==> src/rtl/ad9228_pkg.sv <==
// AD9228-style serial LVDS transmitter: shared types and pattern words.
// Pattern words are stored at MAX_W and cut down to the frame width.
package ad9228_pkg;

  typedef enum logic [2:0] {
    MODE_DATA     = 3'd0,
    MODE_MIDSCALE = 3'd1,
    MODE_POS_FS   = 3'd2,
    MODE_NEG_FS   = 3'd3,
    MODE_CHECKER  = 3'd4,
    MODE_TOGGLE   = 3'd5,
    MODE_RSVD6    = 3'd6,
    MODE_RSVD7    = 3'd7
  } ad9228_mode_t;

  typedef enum logic {
    ST_IDLE = 1'b0,
    ST_RUN  = 1'b1
  } ad9228_state_t;

  localparam int MAX_W = 32;

  localparam logic [MAX_W-1:0] MIDSCALE  = 32'h8000_0000;
  localparam logic [MAX_W-1:0] CHECKER_A = 32'hAAAA_AAAA;
  localparam logic [MAX_W-1:0] CHECKER_B = 32'h5555_5555;

endpackage

==> src/rtl/ad9228_serial_tx_if.sv <==
// Sample stream into the serializer: valid/ready handshake.
interface ad9228_serial_tx_if #(
  parameter int DATA_WIDTH = 12
) ();

  logic [DATA_WIDTH-1:0] s_data;
  logic                  s_valid;
  logic                  s_ready;

  modport master (
    output s_data,
    output s_valid,
    input  s_ready
  );

  modport slave (
    input  s_data,
    input  s_valid,
    output s_ready
  );

endinterface

==> src/rtl/ad9228_pattern_gen.sv <==
// Per-frame word select, including checker/toggle phase tracking.
import ad9228_pkg::*;

module ad9228_pattern_gen #(
  parameter int DATA_WIDTH = 12
) (
  input  logic                  clk,
  input  logic                  rst,
  input  logic                  load,
  input  ad9228_mode_t          mode,
  input  logic [DATA_WIDTH-1:0] s_data,
  input  logic                  s_valid,
  output logic [DATA_WIDTH-1:0] word
);

  localparam logic [DATA_WIDTH-1:0] MID =
    DATA_WIDTH'(MIDSCALE >> (MAX_W - DATA_WIDTH));
  localparam logic [DATA_WIDTH-1:0] CHK_A =
    DATA_WIDTH'(CHECKER_A);
  localparam logic [DATA_WIDTH-1:0] CHK_B =
    DATA_WIDTH'(CHECKER_B);

  logic         phase_q, phase_d;
  logic         alt;
  ad9228_mode_t last_mode_q, last_mode_d;

  always_comb begin
    // a mode change restarts the alternation at its first word
    alt         = (mode == last_mode_q) ? phase_q : 1'b0;
    phase_d     = phase_q;
    last_mode_d = last_mode_q;
    if (load) begin
      phase_d     = ~alt;
      last_mode_d = mode;
    end
    word = MID;
    case (mode)
      MODE_DATA:    word = s_valid ? s_data : MID;
      MODE_POS_FS:  word = '1;
      MODE_NEG_FS:  word = '0;
      MODE_CHECKER: word = alt ? CHK_B : CHK_A;
      MODE_TOGGLE:  word = alt ? '0 : '1;
      default:      word = MID;
    endcase
  end

  always_ff @(posedge clk) begin
    if (rst) begin
      phase_q     <= 1'b0;
      last_mode_q <= MODE_DATA;
    end else begin
      phase_q     <= phase_d;
      last_mode_q <= last_mode_d;
    end
  end

endmodule

==> src/rtl/ad9228_serial_tx.sv <==
// Frame serializer: one bit per clk, gap-free frames, registered outputs.
import ad9228_pkg::*;

module ad9228_serial_tx #(
  parameter int DATA_WIDTH    = 12,
  parameter int DOUT_INVERTED = 0,
  parameter int LSB_FIRST     = 0
) (
  input  logic                clk,
  input  logic                rst,
  input  logic                enable,
  input  ad9228_mode_t        mode,
  ad9228_serial_tx_if.slave   s,
  output logic                sdata,
  output logic                fco,
  output logic                frame_start,
  output logic                underflow,
  output logic [15:0]         underflow_cnt
);

  localparam int CW =
    (DATA_WIDTH > 2) ? $clog2(DATA_WIDTH) : 1;
  localparam logic [CW-1:0] LAST = CW'(DATA_WIDTH - 1);
  localparam logic INV = (DOUT_INVERTED != 0);
  localparam bit   LSB = (LSB_FIRST != 0);

  ad9228_state_t         state_q, state_d;
  logic [CW-1:0]         bit_cnt_q, bit_cnt_d;
  logic [DATA_WIDTH-1:0] sreg_q, sreg_d;
  logic                  sdata_q, sdata_d;
  logic                  fco_q, fco_d;
  logic                  fs_q, fs_d;
  logic                  ufl_q, ufl_d;
  logic [15:0]           underflow_cnt_q, underflow_cnt_d;

  logic                  load;
  logic                  data_load;
  logic [DATA_WIDTH-1:0] word;
  logic                  first_bit;
  logic                  next_bit;

  ad9228_pattern_gen #(
    .DATA_WIDTH (DATA_WIDTH)
  ) u_pat (
    .clk     (clk),
    .rst     (rst),
    .load    (load),
    .mode    (mode),
    .s_data  (s.s_data),
    .s_valid (s.s_valid),
    .word    (word)
  );

  assign s.s_ready = data_load && !rst;

  always_comb begin
    load = enable &&
      (state_q == ST_IDLE ||
       (state_q == ST_RUN && bit_cnt_q == LAST));
    data_load = load && (mode == MODE_DATA);
    first_bit = LSB ? word[0] : word[DATA_WIDTH-1];
    next_bit  = LSB ? sreg_q[0] : sreg_q[DATA_WIDTH-1];

    state_d   = ST_IDLE;
    bit_cnt_d = '0;
    sreg_d    = sreg_q;
    sdata_d   = 1'b0;
    fco_d     = 1'b0;
    fs_d      = 1'b0;
    ufl_d     = data_load && !s.s_valid;
    underflow_cnt_d = underflow_cnt_q;
    if (ufl_d && underflow_cnt_q != 16'hFFFF)
      underflow_cnt_d = underflow_cnt_q + 16'd1;

    // bit 0 goes straight to the output flop; sreg holds the rest
    if (load) begin
      state_d = ST_RUN;
      sreg_d  = LSB ? (word >> 1) : (word << 1);
      sdata_d = first_bit ^ INV;
      fco_d   = 1'b1;
      fs_d    = 1'b1;
    end else if (state_q == ST_RUN && bit_cnt_q != LAST) begin
      state_d   = ST_RUN;
      bit_cnt_d = bit_cnt_q + 1'b1;
      sreg_d    = LSB ? (sreg_q >> 1) : (sreg_q << 1);
      sdata_d   = next_bit ^ INV;
      fco_d     = int'(bit_cnt_d) < (DATA_WIDTH / 2);
    end
  end

  always_ff @(posedge clk) begin
    if (rst) begin
      state_q         <= ST_IDLE;
      bit_cnt_q       <= '0;
      sreg_q          <= '0;
      sdata_q         <= 1'b0;
      fco_q           <= 1'b0;
      fs_q            <= 1'b0;
      ufl_q           <= 1'b0;
      underflow_cnt_q <= '0;
    end else begin
      state_q         <= state_d;
      bit_cnt_q       <= bit_cnt_d;
      sreg_q          <= sreg_d;
      sdata_q         <= sdata_d;
      fco_q           <= fco_d;
      fs_q            <= fs_d;
      ufl_q           <= ufl_d;
      underflow_cnt_q <= underflow_cnt_d;
    end
  end

  assign sdata         = sdata_q;
  assign fco           = fco_q;
  assign frame_start   = fs_q;
  assign underflow     = ufl_q;
  assign underflow_cnt = underflow_cnt_q;

endmodule

==> src/flat_wrapper.sv <==
// flat-port wrapper written by rule: the top's interface ports become plain ports
module ad9228_serial_tx_flat 
#(
  parameter int DATA_WIDTH    = 12,
  parameter int DOUT_INVERTED = 0,
  parameter int LSB_FIRST     = 0
)
  (clk, rst, enable, mode, sdata, fco, frame_start, underflow, underflow_cnt, s_s_data, s_s_valid, s_s_ready);
  ad9228_serial_tx_if #(.DATA_WIDTH(DATA_WIDTH)) s_i ();
  input  logic clk;
  input  logic rst;
  input  logic enable;
  input  ad9228_mode_t mode;
  output logic sdata;
  output logic fco;
  output logic frame_start;
  output logic underflow;
  output logic [15:0] underflow_cnt;
  input wire logic [$bits(s_i.s_data)-1:0] s_s_data;
  input wire logic [$bits(s_i.s_valid)-1:0] s_s_valid;
  output wire logic [$bits(s_i.s_ready)-1:0] s_s_ready;
  assign s_i.s_data = s_s_data;
  assign s_i.s_valid = s_s_valid;
  assign s_s_ready = s_i.s_ready;
  ad9228_serial_tx #(.DATA_WIDTH(DATA_WIDTH), .DOUT_INVERTED(DOUT_INVERTED), .LSB_FIRST(LSB_FIRST)) u_core (.clk(clk), .rst(rst), .enable(enable), .mode(mode), .s(s_i), .sdata(sdata), .fco(fco), .frame_start(frame_start), .underflow(underflow), .underflow_cnt(underflow_cnt));
endmodule
==> config.mk <==
export PLATFORM = ihp-sg13g2
export DESIGN_NAME = ad9228_serial_tx_flat
export DESIGN_NICKNAME = d
export VERILOG_FILES = /design/src/rtl/ad9228_pkg.sv /design/src/rtl/ad9228_serial_tx_if.sv /design/src/rtl/ad9228_pattern_gen.sv /design/src/rtl/ad9228_serial_tx.sv /design/src/flat_wrapper.sv
export SDC_FILE = /design/constraint.sdc
export NUM_CORES = 1
export LEC_CHECK = 0
export ABC_AREA = 1
export BUFFER_PORTS_ARGS = -buffer_cell sg13g2_buf_2
export CAP_MARGIN = 0
export CORE_MARGIN = 17
export CORE_UTILIZATION = 56
export DETAILED_ROUTE_END_ITERATION = 6
export GPL_ROUTABILITY_DRIVEN = 0
export HOLD_SLACK_MARGIN = 0.1
export PLACE_DENSITY_LB_ADDON = 0.25
export SYNTH_ARGS = -nofsm -noshare
export SYNTH_HDL_FRONTEND = slang
export SYNTH_HIERARCHICAL = 1
export SYNTH_SLANG_ARGS = --single-unit
export TNS_END_PERCENT = 100
==> constraint.sdc <==
create_clock -name clk -period 1.4 [get_ports clk]
set_input_delay 0.21 -clock clk [delete_from_list [all_inputs] [get_ports clk]]
set_output_delay 0.21 -clock clk [all_outputs]
set_load 0.005 [all_outputs]
; ---- After elaboration in Yosys (flattened, before gate mapping)
; Index checks and enable logic that the tools add are counted.
[totals]
register_bits = 40
input_bits = 19
out_inout_bits = 21
elab_cells = 51
[classes]
add_sub_neg = 2
magnitude_cmp = 1
eq_ne = 8
muxes = 14
bitwise_logic = 3
reduce_logical = 13
[op_table]
columns = op, count
row1 = $mux W12, 5
row2 = $pmux W12 S5, 1
row3 = $add A16 B1 Y16 const B, 1
row4 = $ne A16 B16 Y1 const B, 1
row5 = $mux W1, 8
row6 = $logic_and A1 B1 Y1, 7
row7 = $eq A3 B2 Y1 const B, 2
row8 = $eq A3 B3 Y1 const B, 2
row9 = $add A4 B1 Y4 const B, 1
row10 = $eq A4 B4 Y1 const B, 1
row11 = $lt A4 B3 Y1 const B, 1
row12 = $ne A4 B4 Y1 const B, 1
row13 = $eq A3 B3 Y1, 1
row14 = $logic_not A3 Y1, 1
row15 = $not A1 Y1, 3
row16 = $reduce_or A3 Y1, 1
row17 = $logic_not A1 Y1, 2
row18 = $reduce_bool A2 Y1, 1
row19 = $logic_or A1 B1 Y1, 1

; ---- Longest topological paths before layout
; Gate-level depths: netlist of the first run.
[logic_depth]
depth_word = 7
mapped_depth = 12
mapped_depth_nobuf = 12

; ---- Cells and area by module
; Netlist of the first run, hierarchy kept.
[modules_own_cells]
columns = mod, instances, cells_each, area_per_inst_um2, seq_area_each_um2
row1 = ad9228_serial_tx, 1, 206, 3283.8, 1763.6
row2 = ad9228_pattern_gen, 1, 65, 705.8, 196.0

; ---- Least setup slack after synthesis of the first run
; No wires, ideal clock.
[synth_path]
path_kind = register to register
from = register u_core.underflow_cnt_q[0], in the netlist u_core/underflow_cnt[0]
to = register u_core.underflow_cnt_q[10], in the netlist u_core/underflow_cnt[10]
setup_time_ps = 120
arrival_ps = 1104
required_ps = 1280
slack_ps = 176
stages_incl_launch_ff = 11
n_path_buf = 2
period_less_slack_ps = 1224
path_cell_list = dfrbpq_1 -> nand2_2 -> nor3_2 -> nand4_1 -> nor3_1 -> nand4_1 -> buf_4 -> buf_8 -> nand3_1 -> nand2_1 -> nor2_1
[synth_via]
elab_chain_cells = 2
elab_cells_between_ends = 3
cone_classes = add/sub: 1 / eq/ne: 1 / reduce/logical: 1
[synth_lines]
columns = item, line
row1 = start: declaration, ad9228_serial_tx.sv:34  ; logic [15:0] underflow_cnt_q, underflow_cnt_d;
row2 = start signal: assignment, ad9228_serial_tx.sv:109  ; underflow_cnt_q <= underflow_cnt_d;
row3 = "parallel branches: the longest is 2 deep, another holds $add A16 B1 Y16", --
; Parallel ways; which one is timed is not known.
; A chain may end at the register's enable or synchronous reset.

; ---- Worst setup path in the final report of the first run
[layout_path]
from = register u_core.underflow_cnt_q[1], in the netlist u_core/underflow_cnt[1]
to = register u_core.underflow_cnt_q[3], in the netlist u_core/underflow_cnt[3]
; Same word-level chain as after synthesis.

==> results.txt, run 1 <==
A synthesized cell averages 14.7 um^2. The area of the placeable core was 6670 um^2; the worst-case vdd ir drop was 4.80 mV. The count of cells in the finished layout, fillers not included, comes to 372.

The synthesized design contains 40 register bits. In the synthesized netlist, the cells that appear most often are sg13g2_nand2_1, sg13g2_dfrbpq_1, sg13g2_nor2_1, sg13g2_inv_1, sg13g2_nand3_1. The critical path runs through a total of 9 cells. Transition time at the pin with the least slew margin: 0.280 ns.

The maximum fanout count along the critical path was 8; the worst-case clock skew was 0.00408 ns. Library cell occupying the most area in the post-synthesis netlist: sg13g2_dfrbpq_1. The flow ran to the end, and the final reports show no timing, DRC or antenna violations.

The critical path starts at u_core/underflow_cnt[1]. Setup violations remaining at the end of the flow were counted as 0. The top cell type by area accounts for 49.1% of the synthesized area.

The post-synthesis simple-gate area fraction was 30.7%. The worst register-to-register path ends at u_core/underflow_cnt[3]. The detailed router put a total of 3.51 mm of wire on Metal2. The tools report the clock latency of the later-clocked register in the worst-skew pair as 0.21 ns.

Summed over all nets, wire length on Metal4 after detailed routing comes to 112 um. The first detailed-routing pass took 4 iterations. The max-fanout violation count is 0.

The endpoint kind of the worst setup timing path is a flop. Counting along the longest clock path gives a buffer depth of 2. STA puts the critical path data arrival time at 1.44 ns.

TritonCTS built the clock tree. Summing the sequential cell areas from Yosys gives 49.1% of the chip area. The signal on the critical path passes through nand2_2 > nor3_2 > nand4_1 > nor3_1 > nand4_1 > buf_2 > nand2_2 > nand2_1 > a21oi_2. The remaining global-route overflow was 0. For the finished layout, the period the worst path requires is 1.35 ns. The setup check on the worst reg-to-reg path leaves a slack of 0.05 ns. Worst-case headroom to the max-slew limit: 88.8%. The most common cell in the synthesized netlist is sg13g2_nand2_1.

Data on the critical path is required at its endpoint by 1.49 ns. Counting the buffers created by CTS gives 9. Following the worst setup path forward leads to its endpoint at u_core/underflow_cnt[3]. The area growth from synthesis to layout is 21.5%. The number of hold buffers added after CTS was 0.

Class of the most critical hold timing path: input port to flop. The routed wire length was 6.57 mm. The tools report the number of antenna violations at the first check in global routing as 0. The tools report the number of inserted filler cells in the final layout as 337.

Clock tree root buffer cell: sg13g2_buf_4. For the number of nets in the layout, the log shows 393. The top flip-flop cell by instance count after synthesis was sg13g2_dfrbpq_1. Dividing the detail-routed via count by the number of cells gives 5.10. The share of cells above drive strength 1 is 22.3%, and the post-route antenna net violation count is 0. The run gives -0.0154 ns as the worst slack after detailed placement. The die area is 14000 um^2, and the total count of hold-check failures in the final report is 0.

Summing the areas of all compound-gate instances in the mapped netlist gives 9.68% of the synthesized area. Category of the most critical setup path: flop to flop. Derived from the worst setup path, the maximum achievable clock frequency is 0.739 GHz. Tap insertion was completed with 0 tapcells. The logs give 40 for the number of ports placed on the die boundary and 3 for the count of H-tree levels built during CTS. After detailed placement, the total cell area comes to 4640 um^2. Power per cell area: 460 nW/um^2. Count of synthesis-stage warnings from yosys: 5.

Broken down by cell family, the worst path's largest delay share belongs to simple AND/OR/NAND/NOR gates. The tools report the number of cells in the design after placement as 358. Summing all multi-input logic gate instances after layout gives 1750 um^2. The detailed placement HPWL came out at 5.24 mm. The sort of element at the start of the critical path is a flop. The number of vias after detailed routing is 1898, and the netlist area before placement is 3990 um^2. The critical path buffer and inverter count was 1. The number of rows created at floorplan was 21. The startpoint identified for the worst register-to-register timing path is u_core/underflow_cnt[1]. Sorting the synthesized cells by area gives the leading types as sg13g2_dfrbpq_1, sg13g2_nand2_1, sg13g2_nor2_1.

After synthesis, the share of cell area in mux cells is 0%. The number of antenna cells inserted was 0; the cell count after synthesis was 271. The Metal3 layer wire length in the routed design is 2.95 mm, and the clock transition at the registers of the reported paths is 0.04 ns. The total area of sequential cells came out at 1970 um^2. The finished cells cover 4850 um^2. The run gives 59.8% as the initial standard-cell utilization of the core.

The detail-routed net length per standard cell was 17.7 um; the port buffer count was 39. The run gives 86 as the initial detailed-routing violation count. The maximum number of pins on one net before global-route repair is 9. The first global-routing pass estimated 10.9 mm of wire.

The slowest stage of the critical path is the sg13g2_dfrbpq_2 cell. The share of the clock period used by the worst path after layout came out at 96.6%. In this run the horizontal extent of the chip is 118 um. In the routed design, unresolved DRC markers number 0. The worst reg2reg path depth works out to 9. Global routing used 6.71% of the available tracks. By area, the combinational part of the netlist is dominated by simple AND/OR/NAND/NOR gates.

The number of global-route vias before repair is 1981, and the number of max-slew violations in the final report is 0. Setup repair after global routing could not meet its margin everywhere. The analysis attributes to cell leakage a power of 133 nW.

The die is 118 um tall. The clock sink total is 40. On the worst path, the slowest cell contributes a delay of 0.20 ns. The smallest setup slack after layout came out at 0.0470 ns. The synthesized netlist devotes 3.27% of its cell area to XOR and XNOR gates.

Across the run, the number of max-cap violations was 0. Synthesis instantiated 28 different standard cells from the library.
through the flow:
stage | utilization (%) | hold WS, ns | total power, mW | TNS (ns)
after floorplan | - | 0.268 | 1.71 | 0
after global placement | 69.7 | 0.280 | 1.76 | 0
after detailed placement | 69.7 | 0.277 | 1.76 | -0.0266
after CTS | 71.8 | 0.186 | 2.24 | 0
after global routing | 72.7 | 0.175 | 2.31 | -0.216
final | 72.7 | 0.181 | 2.23 | 0
cells by family after synthesis:
logic type / Yosys count
other cells: 2
compound gates: 38
simple gates: 145
xor+xnor: 9
flops: 40
buf+inv: 37
where the power goes:
part | total (mW) | switching (mW) | internal (mW)
logic | 0.150 | 0.0905 | 0.0595
registers | 1.60 | 0.0118 | 1.58
clock network | 0.483 | 0.247 | 0.236
total | 2.23 | 0.350 | 1.88
state kept, by name, summed over array words and instances, names as in the netlist:
name and flops:
u_core/bit_cnt_q 4, u_core/sreg_q 11, u_core/frame_start 1, u_core/sdata 1
u_core/u_pat/last_mode_q 3, u_core/fco 1, u_core/underflow 1, u_core/state_q 1
u_core/underflow_cnt 16, u_core/u_pat/phase_q 1
worst min path at each step:
stage | from | to | slack (ns) | cells past startpoint
after floorplan | u_core/sreg_q[1] | u_core/sreg_q[2] | 0.27 | 2
after global placement | u_core/sreg_q[5] | u_core/sreg_q[6] | 0.28 | 2
after detailed placement | u_core/sreg_q[5] | u_core/sreg_q[6] | 0.28 | 2
after CTS | rst | u_core/frame_start | 0.19 | 2
after global routing | rst | u_core/frame_start | 0.17 | 2
final | rst | u_core/frame_start | 0.18 | 2
cells in the final DEF (no fill, tap or decap), drive strengths merged:
cell type  synthesis  routed
a221oi             5       5
nand4              3       3
nor2b             18      18
xor2               6       6
nand3             20      20
xnor2              3       3
dfrbpq            40      40
inv               29      29
and3               1       1
nor2              35      35
and2               1       1
a21oi             16      16
nand2b             1       1
nand2             59      59
o21ai              9       9
buf                8      71
a22oi              8       8
tiehi              2      40
nor3               7       7
metal layers:
metal   vias up  part of all wire, %  track usage, %
Metal1     1073                    -               -
Metal4        0                  1.7               0
Metal5        -                    0               0
Metal3       36                   45            11.0
Metal2      789                   53            16.5
layout make-up:
cell class	count	share of cell area (%)
sequential	40	40.6
multi-input combinational	192	36.2
timing repair buffer	62	11.0
tie	40	5.99
inverter	29	3.52
clock buffer	9	2.69
repair_timing:
item	CTS	global route
setup buffers	1	4
endpoints found under the setup margin	7	12
resized for setup	2	12
pin swaps	0	1
No activity file was read; power rests on OpenSTA's default activity.
==> inputs of run 2 (changes only) <==
--- a/config.mk
+++ b/config.mk
@@ -8,8 +8,10 @@
 export ABC_AREA = 1
 export BUFFER_PORTS_ARGS = -buffer_cell sg13g2_buf_2
 export CAP_MARGIN = 0
+export CELL_PAD_IN_SITES_DETAIL_PLACEMENT = 1
+export CELL_PAD_IN_SITES_GLOBAL_PLACEMENT = 2
 export CORE_MARGIN = 17
-export CORE_UTILIZATION = 56
+export CORE_UTILIZATION = 36
 export DETAILED_ROUTE_END_ITERATION = 6
 export GPL_ROUTABILITY_DRIVEN = 0
 export HOLD_SLACK_MARGIN = 0.1
==> results.txt, run 2 (same netlist as run 1, synthesis figures left out) <==
For the inserted tap cell count, the log shows 0 (unchanged). The worst setup path is launched from a flop. The total power is 2.24 mW (+0.27%), and the flip-flop count of the largest register after layout is 16 (unchanged).

The power per cell area came out at 456 nW/um^2 (-0.87%). The die boundary width is 139 um (+18%). The total track usage was 5.54% (-1.2 points); the critical path buffer and inverter count was 1 (unchanged). The logs give 4660 um^2 (+0.31%) for the area after detailed placement and 0 (unchanged) for the number of endpoints failing setup at the final stage.

The logs give 9 (unchanged) for the maximum number of pins on one net before global-route repair and 0.00478 ns (+0.000700 ns) for the worst-case clock skew. The count of H-tree levels built during CTS came out at 3 (unchanged). Number of antenna violations at the first check in global routing: 0 (unchanged). The library cell used most frequently in the layout, excluding fill and tap cells, is sg13g2_nand2_1.

The clock latency of the later-clocked register in the worst-skew pair is 0.22 ns (about the same). The maximum fanout count along the critical path was 4 (-4); the minimum period implied by the final worst setup slack was 1.37 ns (+0.0129 ns). The area taken by multi-input logic gates was 1750 um^2 (-0.10%). By instance count, the cell type seen most on the critical path is sg13g2_nand2_2. The run gives 0 (unchanged) as the remaining global-route overflow. The number of design rule violations left after detail routing was 0 (unchanged). The reg-to-reg setup timing slack is 0.03 ns (about the same), and the number of cells on the worst hold path is 2 (unchanged). The number of detailed-routing iterations run before antenna repair is 4 (unchanged).

The max-cap violation count is 0 (unchanged). The top cell types in the final layout, fill and taps aside, are sg13g2_nand2_1, sg13g2_buf_2, sg13g2_tiehi. The number of vias after detailed routing came out at 1959 (+3.2%). The tools report the number of cells in the design after placement as 360 (+0.56%).

The flow ran to the end, and the final reports show no timing, DRC or antenna violations. The total area of sequential cells was 1970 um^2 (unchanged); the clock transition at the registers of the reported paths was 0.04 ns (about the same). The final design utilization was 45.9% (-27 points).

Traced cell by cell, the critical path runs through nand2_2 > nor3_2 > nand4_1 > buf_2 > nor2_2 > nand2_2 > nor2b_2 > nand3_1 > nand2b_1 > nor2_1 > nor2b_1. Worst slack after detailed placement: 0.0252 ns (+0.0405 ns). The most critical setup path has its startpoint at u_core/underflow_cnt[0]. The tools report the number of buffers inserted during clock tree synthesis as 9 (unchanged).

The number of max-slew violations in the final report came out at 0 (unchanged). The height of the chip was 139 um (+18%); the worst path arrival time was 1.47 ns (+0.03 ns). The worst reg2reg path depth was 11 (+2); the total count of hold-check failures in the final report was 0 (unchanged).

The data required time of the worst path is 1.51 ns (+0.02 ns). Stage delay of the slowest cell on the critical path: 0.20 ns (about the same). Number of antenna cells inserted: 0 (unchanged). The port buffer count was 39 (unchanged). The wire length of the first global-routing pass is 12.3 mm (+13%). The routed wire length is 7.83 mm (+19%). The run gives 2072 (+4.6%) as the number of global-route vias before repair.

The category of cells accounting for the largest share of critical-path delay is simple AND/OR/NAND/NOR gates. The run gives 57 (-34%) as the initial detailed-routing violation count. For the number of inserted filler cells in the final layout, the log shows 787 (+130%). The final instance area came out at 4900 um^2 (+1.2%).

The initial standard-cell utilization of the core is 37.4% (-22 points). The slowest stage of the critical path belongs to the cell sg13g2_dfrbpq_2. For the area of the placeable core, the log shows 10700 um^2 (+60%). TritonCTS built the clock tree. The post-route antenna net violation count was 0 (unchanged); the maximum clock rate was 0.732 GHz (-0.94%). The share of the clock period used by the worst path after layout is 97.6% (+0.92 points).

The tools report the worst-case headroom to the max-slew limit as 88.5% (-0.35 points). For the maximum count of clock buffers along a single path, the log shows 2 (unchanged). The startpoint identified for the worst register-to-register timing path is u_core/underflow_cnt[0].

Number of rows created at floorplan: 27 (+29%). The area growth from synthesis to layout is 22.9%. The class of the most critical hold timing path was input port to flop.

For the worst-case vdd ir drop, the log shows 6.32 mV (+32%). The die area is 19400 um^2 (+38%). The number of nets in the layout was 402 (+2.3%); the share of cells above drive strength 1 was 21.3% (-1.1 points). Origin of the worst min-delay path: rst.

The number of ports placed on the die boundary was 40 (unchanged). The via count normalized by instance count came out at 5.14 (+0.78%). The cell sitting at the root of the clock tree is a sg13g2_buf_4.

The logs give 40 (unchanged) for the clock sink total and 381 (+2.4%) for the final cell count without fillers. The detailed placement HPWL was 6.15 mm (+17%). The category of the most critical setup path was flop to flop. Transition time at the pin with the least slew margin: 0.289 ns (+0.00881 ns). Max-fanout violation count: 0 (unchanged).

For the total leakage power, the log shows 342 nW (+160%). The worst setup path is captured at a flop. The detail-routed net length per standard cell was 20.6 um (+16%). Setup repair after global routing could not meet its margin everywhere. The count of hold buffers inserted by post-cts repair is 0 (unchanged), and the depth of the critical timing path with buffers and inverters included is 11 (+2). Smallest setup slack after layout: 0.0341 ns (-0.0129 ns).
## run 2: cell count changes in the layout (fill, tap and decap cells not counted), sizes merged
cell,before,now
buf,71,80
## run 2: timing repair
action,in CTS,in global routing
setup endpoints to repair,5,17
pin swaps,0,7
setup buffers,0,12
gates resized for setup,1,10
## run 2: worst reg2reg max path, stage delays in order, from the launching register on
cell and delay [ns]:
sg13g2_dfrbpq_2 0.20, sg13g2_nand2_2 0.06, sg13g2_nor3_2 0.11, sg13g2_nand4_1 0.19
sg13g2_buf_2 0.13, sg13g2_nor2_2 0.07, sg13g2_nand2_2 0.08, sg13g2_nor2b_2 0.07
sg13g2_nand3_1 0.11, sg13g2_nand2b_1 0.12, sg13g2_nor2_1 0.06, sg13g2_nor2b_1 0.04
## run 2: final cells by class
| type | instances | area share (%) |
|---|---|---|
| inverter | 29 | 3.48 |
| tie | 40 | 5.92 |
| timing repair buffer | 71 | 12.1 |
| multi-input combinational | 192 | 35.7 |
| sequential | 40 | 40.1 |
| clock buffer | 9 | 2.66 |
## run 2: worst paths after layout
check / end
setup reg to reg: u_core/underflow_cnt[14]
setup / recovery: u_core/underflow_cnt[14]
hold reg to reg: u_core/bit_cnt_q[0]
hold / removal: u_core/frame_start
## run 2: per-stage QoR
| step | hold slack (ns) | setup TNS (ns) |
|---|---|---|
| floorplan | 0.268 | 0 |
| global placement | 0.283 | 0 |
| detailed placement | 0.293 | 0 |
| CTS | 0.191 | 0 |
| global route | 0.183 | -0.684 |
| finish | 0.193 | 0 |
## run 2: routing by layer
layer | vias up | track usage (%) | routed length (um)
Metal2 | 853 | 13.4 | 4210
Metal3 | 13 | 9.21 | 3580
Metal5 | - | 0 | 5
Metal4 | 2 | 0 | 32
Metal1 | 1091 | - | -
## run 2: power by group
| group | switching (mW) | internal (mW) |
|---|---|---|
| Combinational | 0.0935 | 0.0600 |
| Clock | 0.250 | 0.236 |
| Sequential | 0.0120 | 1.58 |
| Total | 0.355 | 1.88 |
==> inputs of run 3 (changes only) <==
--- a/config.mk
+++ b/config.mk
@@ -5,14 +5,13 @@
 export SDC_FILE = /design/constraint.sdc
 export NUM_CORES = 1
 export LEC_CHECK = 0
-export ABC_AREA = 1
-export BUFFER_PORTS_ARGS = -buffer_cell sg13g2_buf_2
 export CAP_MARGIN = 0
 export CELL_PAD_IN_SITES_DETAIL_PLACEMENT = 1
 export CELL_PAD_IN_SITES_GLOBAL_PLACEMENT = 2
 export CORE_MARGIN = 17
-export CORE_UTILIZATION = 36
+export CORE_UTILIZATION = 40
 export DETAILED_ROUTE_END_ITERATION = 6
+export DONT_BUFFER_PORTS = 1
 export GPL_ROUTABILITY_DRIVEN = 0
 export HOLD_SLACK_MARGIN = 0.1
 export PLACE_DENSITY_LB_ADDON = 0.25
==> results.txt, run 3 <==
The number of antenna cells inserted is 0 (unchanged). The number of vias after detailed routing was 2105 (+7.5%). The number of endpoints failing setup at the final stage is 0 (unchanged). The run gives 1.44 ns (-0.03 ns) as the worst path arrival time. The startpoint identified for the worst register-to-register timing path is u_core/underflow_cnt[5].

In this run the clock root is driven by a sg13g2_buf_4. The total count of hold-check failures in the final report came out at 0 (unchanged). The maximum number of pins on one net before global-route repair is 27 (+18), and the worst slack after detailed placement is 0.0809 ns (+0.0557 ns). The post-route antenna net violation count is 0 (unchanged). The tools report the worst-case vdd ir drop as 3.94 mV (-38%). The port buffer count is 0 (-100%). The top flip-flop cell by instance count after synthesis is sg13g2_dfrbpq_1.

From synthesis to final layout, the design area changed by 15.8%. By area the synthesized netlist is led by sg13g2_dfrbpq_1, sg13g2_mux2_1, sg13g2_nor2_1. The clock transition at the registers of the reported paths was 0.04 ns (about the same).

The worst-case headroom to the max-slew limit is 88.4% (about the same). The run gives 40 (unchanged) as the number of ports placed on the die boundary. Clock latency of the later-clocked register in the worst-skew pair: 0.23 ns (about the same). In the layout the commonest cells are sg13g2_tiehi, sg13g2_dfrbpq_1, sg13g2_nor2_1.

The critical path starts at u_core/underflow_cnt[5]. The number of design rule violations left after detail routing is 0 (unchanged), and the flip-flop count of the largest register after layout is 16 (unchanged). The routed wire length is 9.06 mm (+16%).

The category of the most critical setup path is flop to flop. The tools report the smallest setup slack after layout as 0.0696 ns (+0.0355 ns). Setup repair after global routing left no endpoint under its margin.

The number of inserted filler cells in the final layout is 713 (-9.4%), and the power per cell area is 460 nW/um^2 (+0.98%). The logs give 1.91 mW (+1.4%) for the internal portion of total power and 70.5% (-0.9 points) for the sequential share of power. For the area of the placeable core, the log shows 10100 um^2 (-5.5%).

Endpoint kind of the worst setup timing path: a flop. The number of global-route vias before repair is 2165 (+4.5%). The total leakage power is 305 nW (-11%). The number of flip-flops and latches in the synthesized netlist works out to 40 (unchanged).

The run finished with clean final reports. The share of the clock period used by the worst path after layout works out to 95.0% (-2.5 points). Capture point of the worst reg-to-reg path: u_core/underflow_cnt[12].

Count of synthesis-stage warnings from yosys: 5 (unchanged). For the clock sink total, the log shows 40 (unchanged). Summed over all instances, the cell type with the most area after synthesis is sg13g2_dfrbpq_1. The logs give 0 ns (unchanged) for the final-layout setup total negative slack and 0 (unchanged) for the max-cap violation count.

The library cell used most frequently in the layout, excluding fill and tap cells, is sg13g2_tiehi. Cell count after synthesis: 279 (+3.0%). The max-fanout violation count is 0 (unchanged).

The initial standard-cell utilization of the core was 42.4% (+5.0 points); the number of nets in the layout was 371 (-7.7%). The logs give 4280 um^2 (+7.3%) for the netlist area before placement and 1970 um^2 (-0.18%) for the total area of sequential cells. The logs give 21.7% (about the same) for the clock power share and 0 (unchanged) for the inserted tap cell count. The tools report the number of buffers inserted during clock tree synthesis as 9 (unchanged).

The maximum count of clock buffers along a single path came out at 2 (unchanged). The transition time at the pin with the least slew margin is 0.290 ns (+0.00103 ns). The number of detailed-routing iterations run before antenna repair is 4 (unchanged).

Wire length of the first global-routing pass: 14.1 mm (+15%). The count of H-tree levels built during CTS is 3 (unchanged), and the share of total power in combinational logic is 7.8% (+0.9 points). The maximum clock rate was 0.752 GHz (+2.7%).

By count the netlist is led by sg13g2_dfrbpq_1, sg13g2_nor2_1, sg13g2_a21oi_1, sg13g2_nor3_1, sg13g2_o21ai_1. The remaining global-route overflow is 0 (unchanged), and the data required time of the worst path is 1.51 ns (about the same). The run gives 49.1% (+3.2 points) as the final design utilization.

The number of rows created at floorplan came out at 26 (-3.7%). The worst hold-check slack came out at 0.110 ns (-0.0829 ns). The worst reg2reg path depth is 5 (-6), and the die boundary width is 137 um (-1.3%). The area after detailed placement was 4570 um^2 (-1.8%); the minimum period implied by the final worst setup slack was 1.33 ns (-0.0355 ns). The via count normalized by instance count is 6.01 (+17%), and the net switching power of the design is 0.374 mW (+5.3%). The detail-routed net length per standard cell is 25.9 um (+26%), and the reg-to-reg setup timing slack is 0.07 ns (+0.04 ns). TritonCTS built the clock tree. The run gives 0.00648 ns (+0.00170 ns) as the worst-case clock skew. The total track usage was 6.58% (+1.0 points); the height of the chip was 137 um (-1.3%). The run gives 4960 um^2 (+1.0%) as the final instance area. The count of distinct cell types in the synthesized netlist is 30 (+7.1%), and the maximum fanout count along the critical path is 6 (+2).

The mean cell area of the mapped netlist was 15.3 um^2 (+4.2%). In this run the worst hold path is classified as input port to flop. The area share of the largest cell type after synthesis is 45.8% (-3.3 points). The initial detailed-routing violation count was 121 (+110%); the detailed placement HPWL was 6.27 mm (+1.9%).

The register area share after synthesis is 45.8% (-3.3 points). For the number of antenna violations at the first check in global routing, the log shows 0 (unchanged). The net switching fraction of the power works out to 16.4% (+0.51 points). The sort of element at the start of the critical path is a flop. The tools report the number of max-slew violations in the final report as 0 (unchanged). In this run the worst setup path terminates at u_core/underflow_cnt[12].

The area taken by multi-input logic gates is 2140 um^2 (+22%), and the die area is 18900 um^2 (-2.6%). The share of cells above drive strength 1 works out to 7.43% (-14 points). Most numerous cell in the Yosys netlist: sg13g2_dfrbpq_1.
==> run 3: worst min-delay path by stage <==
stage                       from                           to  slack [ns]  cells past startpoint
after floorplan              rst  u_core/u_pat/last_mode_q[0]        0.26                      1
after detailed placement     rst  u_core/u_pat/last_mode_q[1]        0.28                      1
after CTS                    rst      u_core/underflow_cnt[4]        0.11                      2
after global placement       rst  u_core/u_pat/last_mode_q[1]        0.28                      1
final                     enable                 u_core/sdata        0.11                      2
after global routing      enable                 u_core/sdata        0.12                      2
==> run 3: what timing repair did <==
action	4_1_cts	5_1_grt
pin swaps	0	3
setup endpoints to repair	1	4
setup buffers	0	9
hold buffers	8	1
cloned	0	0
gates resized for setup	2	9
endpoints found under the hold margin	30	2
==> run 3: worst max-delay path: stages (launching register included) <==
cell	delay [ns]
sg13g2_dfrbpq_1	0.24
sg13g2_and4_2	0.25
sg13g2_nand4_1	0.24
sg13g2_nor3_2	0.19
sg13g2_nand4_1	0.15
sg13g2_mux2_1	0.16
==> run 3: cell type report <==
type	instances	share of cell area, %
multi-input cells	208	43.2
flip-flops and latches	40	39.7
repair buffers	37	6.92
tie cells	40	5.86
clock buffers	9	2.64
inverters	16	1.76
==> run 3: cells by family (layout without fill, tap and decap cells) <==
family                    after synthesis  count (layout)  synth area share (%)
AOI/OAI and AO/OA                      47              47                  10.8
xor gates and xnor gates                7               7                  2.37
buffers and inverters                  29              62                  4.32
DFF                                    40              40                  45.8
muxes                                  15              15                  6.36
other                                   2              40                 0.339
and+or+nand+nor                       139             139                  30.1
==> run 3: power groups by stage <==
stage	combinational (mW)	sequential, mW	clock (mW)
6_report	0.178	1.61	0.496
5_1_grt	0.201	1.61	0.565
4_1_cts	0.165	1.61	0.519
3_5_place_dp	0.143	1.62	0
3_3_place_gp	0.140	1.62	0
2_1_floorplan	0.130	1.62	0
==> run 3: through the flow <==
step | cells | total power [mW]
finish | 350 | 2.28
global route | 350 | 2.37
detailed placement | 320 | 1.77
global placement | 320 | 1.76
CTS | 337 | 2.29
floorplan | 317 | 1.75
==> run 3: metal layers <==
layer	wire length [um]	part of all wire, %	vias to the layer above	global-route usage [%]
Metal1	-	-	1108	-
Metal2	4930	54	955	17.4
Metal3	3940	43	42	9.89
Metal4	191	2.1	0	0
Metal5	0	0	-	0
